$ cat config.mk
export PLATFORM = asap7
export DESIGN_NAME = branch_predict_fetch
export DESIGN_NICKNAME = d
export VERILOG_FILES = /design/src/rtl/branch_pkg.sv /design/src/rtl/branch_history_table.sv /design/src/rtl/branch_predict_fetch.sv
export SDC_FILE = /design/constraint.sdc
export NUM_CORES = 1
export LEC_CHECK = 0
export ABC_AREA = 1
export BUFFER_PORTS_ARGS = -buffer_cell BUFx4_ASAP7_75t_R
export CELL_PAD_IN_SITES_DETAIL_PLACEMENT = 0
export CELL_PAD_IN_SITES_GLOBAL_PLACEMENT = 1
export CORE_UTILIZATION = 47
export CORNER = WC
export DETAILED_ROUTE_END_ITERATION = 6
export PLACE_DENSITY = 0.95
export SLEW_MARGIN = 25
export SYNTH_ARGS = -nofsm -noshare
export SYNTH_HDL_FRONTEND = slang
export SYNTH_HIERARCHICAL = 1
export SYNTH_MINIMUM_KEEP_SIZE = 0
export SYNTH_SLANG_ARGS = --single-unit
$ cat constraint.sdc
# times in ps, capacitances in fF
create_clock -name clk -period 1343 [get_ports clk]
set_clock_uncertainty 5 [all_clocks]
set_input_delay 201.45 -clock clk [delete_from_list [all_inputs] [get_ports clk]]
set_output_delay 201.45 -clock clk [all_outputs]
set_load 0.5 [all_outputs]
$ cat src/rtl/branch_pkg.sv
// Shared types and constants for the fetch-side branch predictor.
package branch_pkg;

  typedef enum logic [1:0] {
    SNT = 2'b00,
    WNT = 2'b01,
    WT  = 2'b10,
    ST  = 2'b11
  } ctr_t;

  localparam ctr_t CTR_RESET = WNT;
  localparam int   PC_STEP   = 4;

  // Two-bit saturating step toward the resolved outcome.
  function automatic ctr_t ctr_next(input ctr_t cur, input logic taken);
    ctr_t nxt;
    nxt = cur;
    if (taken) begin
      if (cur != ST) nxt = ctr_t'(cur + 2'd1);
    end else begin
      if (cur != SNT) nxt = ctr_t'(cur - 2'd1);
    end
    return nxt;
  endfunction

endpackage

$ cat src/rtl/branch_history_table.sv
// Table of 2-bit saturating counters: one combinational read port and
// one synchronous update port.
module branch_history_table
  import branch_pkg::*;
#(
  parameter int ENTRIES = 16,
  parameter int IDX_W   = $clog2(ENTRIES)
) (
  input  logic             clk,
  input  logic             reset_n,
  input  logic [IDX_W-1:0] rd_idx,
  output ctr_t             rd_ctr,
  input  logic             wr_en,
  input  logic [IDX_W-1:0] wr_idx,
  input  logic             wr_taken
);

  ctr_t table_q [ENTRIES];

  // A read that collides with an update sees the old value; the write lands at the edge.
  assign rd_ctr = table_q[rd_idx];

  // NOTE: the counter array is reset explicitly (it is flops, not a RAM macro) so that
  // predictions are deterministic from the first fetch after reset.
  always_ff @(posedge clk) begin
    if (!reset_n) begin
      for (int i = 0; i < ENTRIES; i++) table_q[i] <= CTR_RESET;
    end else if (wr_en) begin
      table_q[wr_idx] <= ctr_next(table_q[wr_idx], wr_taken);
    end
  end

endmodule

$ cat src/rtl/branch_predict_fetch.sv
// Fetch PC owner: predicts conditional branches, redirects on execute-stage
// mispredicts, trains the counter table and counts mispredicts.
module branch_predict_fetch
  import branch_pkg::*;
#(
  parameter int              XLEN     = 64,
  parameter int              ENTRIES  = 16,
  parameter logic [XLEN-1:0] RESET_PC = '0
) (
  input  logic            clk,
  input  logic            reset_n,
  input  logic            stall,
  output logic [XLEN-1:0] fetch_pc,
  input  logic            if_is_branch,
  input  logic [XLEN-1:0] if_target,
  output logic            pred_taken,
  input  logic            ex_valid,
  input  logic [XLEN-1:0] ex_pc,
  input  logic            ex_taken,
  input  logic [XLEN-1:0] ex_target,
  input  logic            ex_pred_taken,
  output logic            flush,
  output logic [31:0]     mispredict_cnt
);

  localparam int IDX_W = $clog2(ENTRIES);
  localparam logic [XLEN-1:0] STEP = XLEN'(PC_STEP);

  logic [XLEN-1:0] pc_q;
  logic [XLEN-1:0] pc_d;
  logic [31:0]     cnt_q;
  logic            mispredict;
  ctr_t            rd_ctr;

  branch_history_table #(
    .ENTRIES (ENTRIES),
    .IDX_W   (IDX_W)
  ) u_bht (
    .clk      (clk),
    .reset_n  (reset_n),
    .rd_idx   (pc_q[IDX_W+1:2]),
    .rd_ctr   (rd_ctr),
    .wr_en    (ex_valid),
    .wr_idx   (ex_pc[IDX_W+1:2]),
    .wr_taken (ex_taken)
  );

  assign pred_taken = if_is_branch & rd_ctr[1];

  // Straight from the execute inputs: no register between ex_* and flush.
  assign mispredict = ex_valid & (ex_taken != ex_pred_taken);
  assign flush      = mispredict;

  // NOTE: combinational blocks assign a default first so no path leaves pc_d
  // unassigned, which would otherwise infer a latch.
  always_comb begin
    pc_d = pc_q + STEP;
    if (mispredict)      pc_d = ex_taken ? ex_target : ex_pc + STEP;
    else if (stall)      pc_d = pc_q;
    else if (pred_taken) pc_d = if_target;
  end

  // NOTE: sequential state uses non-blocking assignments so every register
  // samples pre-edge values regardless of block ordering.
  always_ff @(posedge clk) begin
    if (!reset_n) begin
      pc_q  <= RESET_PC;
      cnt_q <= '0;
    end else begin
      pc_q <= pc_d;
      if (mispredict && (cnt_q != 32'hFFFF_FFFF)) cnt_q <= cnt_q + 32'd1;
    end
  end

  assign fetch_pc       = pc_q;
  assign mispredict_cnt = cnt_q;

endmodule

==> results of run 1 <==
==> critical path, cell delays in order (launching register included) <==
cell and delay (ps):
DFFHQNx1 95, INVx1 76, INVx1 68, AO21x1 48, AO21x1 33, AO21x1 33, AO21x1 36, OAI21x1 17
AND2x2 44, BUFx2 106, BUFx4 82
==> registers in the layout (all words and copies together) (netlist names) <==
register	count
fetch_pc	64
mispredict_cnt	32
u_bht/table_q	32
==> through the flow <==
step	hold slack [ps]	instance area (um^2)
after floorplan	94.98	205.9
after CTS	101.0	240.7
after global placement	96.77	234.0
after global routing	103.7	242.1
final	101.1	242.1
after detailed placement	100.4	235.5
==> power breakdown <==
group          internal, mW  switching (mW)  total (mW)
logic                0.0549          0.0582       0.116
clock network        0.0547          0.0408      0.0957
registers            0.0976         0.00800       0.106
==> how the worst min path moves through the flow <==
stage | startpoint | end | slack [ps] | cells after the start
6_report | fetch_pc[1] | fetch_pc[1] | 101 | 2
5_1_grt | fetch_pc[1] | fetch_pc[1] | 104 | 2
4_1_cts | fetch_pc[1] | fetch_pc[1] | 101 | 2
3_5_place_dp | fetch_pc[1] | fetch_pc[1] | 100 | 2
3_3_place_gp | fetch_pc[1] | fetch_pc[1] | 97 | 2
2_1_floorplan | fetch_pc[1] | fetch_pc[1] | 95 | 2
==> layout by cell type, fill, tap and decap left out, types with 4 or more instances in the layout <==
master and count:
NOR2x1 305, AOI22x1 9, OA211x2 7, INVx1 176, XOR2x2 66, BUFx3 4, OAI22x1 9, BUFx2 6
NAND3x1 4, OAI21x1 165, NOR2x2 16, OA21x2 108, OR3x1 27, INVx4 6, AO21x1 115, BUFx4 297
NAND2x1 274, NAND2x2 13, NOR3x1 5, XNOR2x2 9, AOI21x1 193, DFFHQNx1 128, INVx3 6, AND3x1 83
INVx5 6, BUFx10 25, AOI211x1 4, AND4x1 8, AND2x2 60
==> per-layer routing <==
metal	vias up	global-route usage (%)	wire length, um
M1	6722	-	-
M2	9412	31.21	2194
M3	1277	26.98	2885
M4	227	4.030	667
M5	0	3.824	243
M6	0	0	0
M7	-	0	0
==> area by class of cell <==
type	count	share of cell area, %
clock buffers	21	1.752
clock inverters	10	0.3734
inverters	186	3.553
multi-input cells	1492	63.00
flip-flops and latches	128	15.42
well taps	154	1.855
repair buffers	322	14.06
==> out/qor.yml, run 1 <==
outcome: "finished clean"
htree_levels: 4
clkTransAtPathRegs_ps: 25
die_area_um2: 525.7
max_freq_mhz: 1007
reg2reg_to: "fetch_pc[12]"
rr_startpoint: "fetch_pc[2]"
syn_inst: 1892
insertion_delay_ps: 132
io_buffers: 296
place_inst: 2276
drive_gt1_share_pct: 29.87
numCtsBuffers: 17
diodes: 0
nFillCells: 2377
ff2ff_setup_slack_ps: 563
drc_errors: 0
regArea_um2: 37.32
leakagePower_nw: 2976
multi_input_area_um2: 152.5
crit_type: "reg -> out"
grt_usage_pct: 13.56
cap_violations: 0
irDropWorstVdd_mv: 0.6690
globalplace.congestion: 0.6469
cp-startpoint: "fetch_pc[2]"
die_h_um: 22.93
syn_nets: 2091
rows: 77
ys.warnings.count: 33
syn_avg_cell_area_um2: 0.1088
firstDrtPassIters: 4
nNetsFinal: 2346
cp_max_fo: 28
fin_total_pwr_mw: 0.3172
hp-class: "reg -> reg"
critPathCapture: "pred_taken"
start_util_pct: 47.38
vias: 17640
grt_pass1_wl_um: 8929
fin_ws_ps: 350.4
cts_tree: "done"
fin_cells: 2313
vias_per_cell: 7.626
fp.dieW_um: 22.93
post-cts-setup-buffers: 0
final_util_pct: 55.73
final-hold-violation-count: 0
setup_viol_count_final: 0
post-route-period-util_pct: 73.91
pin_count: 297
fin_setup_tns_ps: 0
drt_iter0_markers: 339
clockBufferDepth: 2
synthesis.area_um2: 205.9
drv_slew: 0
crit_required_ps: 1137
cellPowerDensity_mw_per_mm2: 1310
clkSinkCount: 128
drt-total-wl_um: 5990
rsz0062_at_grt: "no"
post_drt_wl_per_cell_um: 2.590
grt_max_degree: 67
maxSlewHeadroom_pct: 29.17
areaGrowthSynthToFinish_pct: 17.61
cp-start-kind: "flop"
hold_buffers: 0
crit_arrival_ps: 786
core-area_um2: 434.5
dp_hpwl_um: 4980
end_kind: "output pin"
reg2regPathDepth: 13
tightest_slew_ps: 226.7
min_period_ps: 992.6
grt.overflow.total: 0
post-place-ws_ps: 507.7
clockRootBuffer: "BUFx4"
final_antenna_net_count: 0
grt_pass1_vias: 16300
ctsResizeCount: 0
No activity file was read; power rests on OpenSTA's default activity.
==> inputs of run 2 (changes only) <==
CORE_UTILIZATION = 44   (was 47)
PLACE_DENSITY = 0.93   (was 0.95)
clock period = 940 ps   (was 1343 ps; I/O delays follow)
==> out/qor.yml, run 2 (synthesized netlist as in run 1, its figures left out) <==
outcome: "finished clean"
place_inst: 2277  # +0.044%
fp.dieW_um: 23.63  # +3.1%
crit_type: "reg -> out"
grt_max_degree: 92  # +37%
dp_hpwl_um: 5081  # +2.0%
dr.max_layer_used: "M5"
areaGrowthSynthToFinish_pct: 18.85
critPathBufInv: 4  # unchanged
core-area_um2: 460.7  # +6.0%
setup_viol_count_final: 0  # unchanged
insertion_delay_ps: 122  # -10 ps
tightest_slew_ps: 230.2  # +3.508 ps
grt_pass1_wl_um: 9188  # +2.9%
globalplace.congestion: 0.6212  # -4.0%
htree_levels: 4  # unchanged
p_clk_share_pct: 38.2  # +8.0 points
cpPeakStageDelay_ps: 92  # -14 ps
m3WireLength_um: 2835  # -1.7%
max_freq_mhz: 1101
clkSinkCount: 128  # unchanged
wl_m4_um: 702  # +5.2%
final-hold-violation-count: 0  # unchanged
io_buffers: 296  # unchanged
critPathCapture: "pred_taken"
post-cts-setup-buffers: 0  # unchanged
cellPowerDensity_mw_per_mm2: 2086  # +59%
diodes: 0  # unchanged
nNetsFinal: 2345  # -0.043%
grt_usage_pct: 13.29  # -0.26 points
reg2reg_to: "fetch_pc[53]"
grt_pass1_vias: 16270  # -0.21%
start_util_pct: 44.68  # -2.7 points
p_sw_share_pct: 31.63  # -2.1 points
grt.overflow.total: 0  # unchanged
post_drt_wl_per_cell_um: 2.665  # +2.9%
final_common_cell: "NOR2x1"
drt-total-wl_um: 6174  # +3.1%
cp_max_fo: 15  # -46%
min_from: "ex_target[15]"
rsz0062_at_grt: "no"
drv_slew: 0  # unchanged
drt_iter0_markers: 306  # -9.7%
cp_common_cell: "AO21x1"
reg2regPathDepth: 13  # unchanged
drc_errors: 0  # unchanged
clkTransAtPathRegs_ps: 19  # -5 ps
rows: 79  # +2.6%
fin_setup_tns_ps: 0  # unchanged
numCtsBuffers: 17  # unchanged
vias: 17620  # -0.13%
crit_family: "buffers and inverters"
min_period_ps: 908.6
seqPwrFrac_pct: 29.7  # -3.7 points
vias_per_cell: 7.603  # -0.30%
post-route-period-util_pct: 96.66
hp-class: "in -> reg"
switchingPower_mw: 0.1615  # +51%
hold_buffers: 0  # unchanged
internal_power_mw: 0.3460  # +67%
crit_arrival_ps: 763  # -24 ps
irDropWorstVdd_mv: 1.280  # +91%
drive_gt1_share_pct: 29.87  # unchanged
layout_common_cells: "NOR2x1, BUFx4, NAND2x1"
worstPathCellList: "INVx1, INVx1, AO21x1, AO21x1, AO21x1, AO21x1, OAI21x1, AND2x2, BUFx2, BUFx4"
firstDrtPassIters: 6  # +2
final_antenna_net_count: 0  # unchanged
die_h_um: 23.63  # +3.1%
largest_reg_flops: 64  # unchanged
pin_count: 297  # unchanged
cts_tree: "done"
p_comb_share_pct: 32.1  # -4.3 points
fin_cells: 2317  # +0.17%
cp_slowest_cell: "DFFHQNx1"
end_kind: "output pin"
rr_startpoint: "fetch_pc[2]"
die_area_um2: 558.4  # +6.2%
leakagePower_nw: 3031  # +1.9%
ctsResizeCount: 0  # unchanged
cp-startpoint: "fetch_pc[2]"
ff2ff_setup_slack_ps: 129  # -434 ps
maxSlewHeadroom_pct: 28.07  # -1.1 points
crit_required_ps: 794  # -343 ps
clockBufferDepth: 2  # unchanged
m2_length_um: 2306  # +5.1%
cap_violations: 0  # unchanged
cp-start-kind: "flop"
fin_hold_ws_ps: 73.84  # -27.26 ps
clockRootBuffer: "BUFx8"
cp.depth: 10  # unchanged
[run 2: changes by cell type in the layout (fill, tap and decap cells not counted)]
| cell | before | now |
|---|---|---|
| INVx5 | 6 | 7 |
| BUFx8 | 0 | 1 |
| BUFx4f | 3 | 2 |
| INVx6 | 2 | 1 |
| BUFx24 | 1 | 2 |
| BUFx2 | 6 | 7 |
| BUFx4 | 297 | 296 |
| BUFx10 | 25 | 5 |
| BUFx5 | 3 | 1 |
| BUFx6f | 2 | 6 |
| BUFx3 | 4 | 5 |
| INVx3 | 6 | 4 |
| BUFx16f | 2 | 20 |
[run 2: how the worst min path moves through the flow]
stage                   end  slack (ps)  depth (start not counted)
2_1_floorplan   fetch_pc[1]          95                          2
3_3_place_gp    fetch_pc[1]          97                          2
3_5_place_dp    fetch_pc[1]          99                          2
4_1_cts        fetch_pc[15]          71                          3
5_1_grt        fetch_pc[15]          71                          3
6_report       fetch_pc[15]          74                          3
[run 2: worst min-delay path: cells and delay by family]
family	cells	cell delay, ps
AO/OA/AOI/OAI	2	37
buffers and inverters	1	35
[run 2: metrics by stage]
stage          total power [mW]  util (%)  setup WS (ps)  area, um^2
2_1_floorplan            0.2658         -          320.9       205.9
3_3_place_gp             0.3137     50.85          169.4       234.3
3_5_place_dp             0.3166     51.01          152.8       235.0
4_1_cts                  0.5089     52.67          39.87       242.7
5_1_grt                  0.5238     53.10          10.34       244.7
6_report                 0.5105     53.10          31.36       244.7
[run 2: routing by layer]
metal / up-vias / GRT usage [%]
M7: - / 0
M1: 6721 / -
M3: 1254 / 25.22
M4: 242 / 4.589
M5: 0 / 4.606
M6: 0 / 0
M2: 9398 / 30.73
[run 2: power by group through the flow]
stage,clock network [mW],registers (mW),logic (mW)
2_1_floorplan,0,0.153,0.112
3_3_place_gp,0,0.155,0.159
3_5_place_dp,0,0.155,0.162
4_1_cts,0.196,0.151,0.162
5_1_grt,0.201,0.152,0.171
6_report,0.195,0.152,0.164
[run 2: area by class of cell]
cell class / count / area (um^2)
Fill cell: 2471 / 216.1
Multi-Input combinational cell: 1492 / 152.5
Sequential cell: 128 / 37.32
Timing Repair Buffer: 321 / 33.93
Inverter: 186 / 8.602
Clock buffer: 24 / 6.940
Tap cell: 158 / 4.607
Clock inverter: 8 / 0.7436
==> inputs of run 3 (changes only) <==
BUFFER_PORTS_ARGS = not set   (was -buffer_cell BUFx4_ASAP7_75t_R)
CORE_UTILIZATION = 49   (was 44)
DONT_BUFFER_PORTS = 1   (was not set)
PLACE_DENSITY = 0.92   (was 0.93)
==> out/qor.yml, run 3 (synthesized netlist as in run 1, its figures left out) <==
outcome: "finished clean"
cap_violations: 0  # unchanged
grt.overflow.total: 0  # unchanged
rows: 75  # -5.1%
multi_input_area_um2: 152.5  # unchanged
grt_max_degree: 77  # -16%
post-route-period-util_pct: 90.15  # -6.5 points
reg2reg_to: "fetch_pc[9]"
crit_type: "reg -> out"
rsz0062_at_grt: "no"
ctsResizeCount: 0  # unchanged
drt-total-wl_um: 5841  # -5.4%
m2_length_um: 2030  # -12%
leakagePower_nw: 2333  # -23%
fp.dieW_um: 22.50  # -4.8%
globalplace.congestion: 0.6302  # +1.4%
drv_slew: 0  # unchanged
max_freq_mhz: 1180  # +7.2%
clockRootBuffer: "BUFx4"
pin_count: 297  # unchanged
post-cts-setup-buffers: 0  # unchanged
clkTransAtPathRegs_ps: 25  # +5 ps
nNetsFinal: 2049  # -13%
fin_hold_ws_ps: 16.28  # -57.56 ps
m3WireLength_um: 2537  # -11%
grt_pass1_vias: 14670  # -9.8%
rr_startpoint: "fetch_pc[2]"
crit_required_ps: 794  # about the same
ff2ff_setup_slack_ps: 193  # +64 ps
min_to: "mispredict_cnt[0]"
core-area_um2: 414.4  # -10%
htree_levels: 4  # unchanged
min_period_ps: 847.4  # -61.22 ps
insertion_delay_ps: 131  # +9 ps
cp_max_fo: 28  # +13
largest_reg_flops: 64  # unchanged
end_kind: "output pin"
die_area_um2: 506.1  # -9.4%
min_from: "reset_n"
cts_tree: "done"
final_antenna_net_count: 0  # unchanged
vias: 16260  # -7.7%
reg2regPathDepth: 13  # unchanged
post-place-ws_ps: 197.8  # +45.05 ps
grt_usage_pct: 13.65  # +0.35 points
hp-class: "in -> reg"
dp_hpwl_um: 4842  # -4.7%
clkSinkCount: 128  # unchanged
placed_area_um2: 204.9  # -13%
cellPowerDensity_mw_per_mm2: 1979  # -5.2%
wl_m4_um: 824  # +17%
hold_depth: 2  # -1
irDropWorstVdd_mv: 1.396  # +9.0%
final_common_cell: "NOR2x1"
nFillCells: 2216  # -10%
final-hold-violation-count: 0  # unchanged
drc_errors: 0  # unchanged
drt_iter0_markers: 239  # -22%
clockBufferDepth: 2  # unchanged
grt_pass1_wl_um: 8470  # -7.8%
regArea_um2: 37.32  # unchanged
firstDrtPassIters: 4  # -2
numCtsBuffers: 17  # unchanged
tightest_slew_ps: 236.8  # +6.643 ps
postLayoutCellArea_um2: 212.0  # -13%
io_buffers: 0  # -100%
fin_ws_ps: 92.58  # +61.22 ps
maxSlewHeadroom_pct: 26.00  # -2.1 points
fin_total_pwr_mw: 0.4194  # -18%
fin_setup_tns_ps: 0  # unchanged
start_util_pct: 49.67  # +5.0 points
cp-start-kind: "flop"
die_h_um: 22.50  # -4.8%
drive_gt1_share_pct: 18.73  # -11 points
areaGrowthSynthToFinish_pct: 2.960
setup_viol_count_final: 0  # unchanged
post_drt_wl_per_cell_um: 2.902  # +8.9%
vias_per_cell: 8.079  # +6.3%
crit_arrival_ps: 701  # -61 ps
layout_common_cells: "NOR2x1, NAND2x1, AOI21x1"
diodes: 0  # unchanged
-- run 3: cell types whose count changed in the layout (fill, tap and decap cells not counted), sizes merged --
cell and change:
BUF -298, CKINVDC +2
-- run 3: area by class of cell --
class	count	area share, %
flip-flops and latches	128	17.61
multi-input cells	1492	71.96
inverters	186	4.058
repair buffers	25	1.500
well taps	150	2.064
clock buffers	22	2.119
clock inverters	10	0.6947
-- run 3: worst max-delay path: stages (launching register included) --
cell      delay, ps
DFFHQNx1         97
INVx1            76
INVx1            68
AO21x1           49
AO21x1           33
AO21x1           32
AO21x1           36
OAI21x1          18
AND2x2           44
BUFx2           106
-- run 3: per-stage QoR --
step                      utilization [%]  std cells
after floorplan                         -       1892
after global placement              49.20       1968
after detailed placement            49.45       1975
after CTS                           50.88       2007
after global routing                51.15       2013
final                               51.15       2013
-- run 3: what timing repair did --
item,CTS,global route
setup endpoints to repair,0,0
hold buffers,0,2
endpoints found under the hold margin,0,1
-- run 3: power by group --
part           leakage, nW  internal, mW  switching, mW
combinational         1870        0.0518         0.0704
clock                  111        0.0839         0.0603
sequential             354         0.139         0.0112
-- run 3: routing by layer --
metal	track usage (%)	part of all wire, %
M7	0.2887	0.24
M6	0	0
M5	6.226	7.4
M4	7.054	14
M3	24.89	43
M2	29.09	35
-- run 3: how the worst max path moves through the flow --
stage           startpoint          end  depth (start not counted)
3_3_place_gp   fetch_pc[2]  fetch_pc[3]                         13
4_1_cts        fetch_pc[2]   pred_taken                          9
6_report       fetch_pc[2]   pred_taken                          9
5_1_grt        fetch_pc[2]   pred_taken                          9
2_1_floorplan  fetch_pc[3]   pred_taken                         11
3_5_place_dp   fetch_pc[2]  fetch_pc[3]                         13
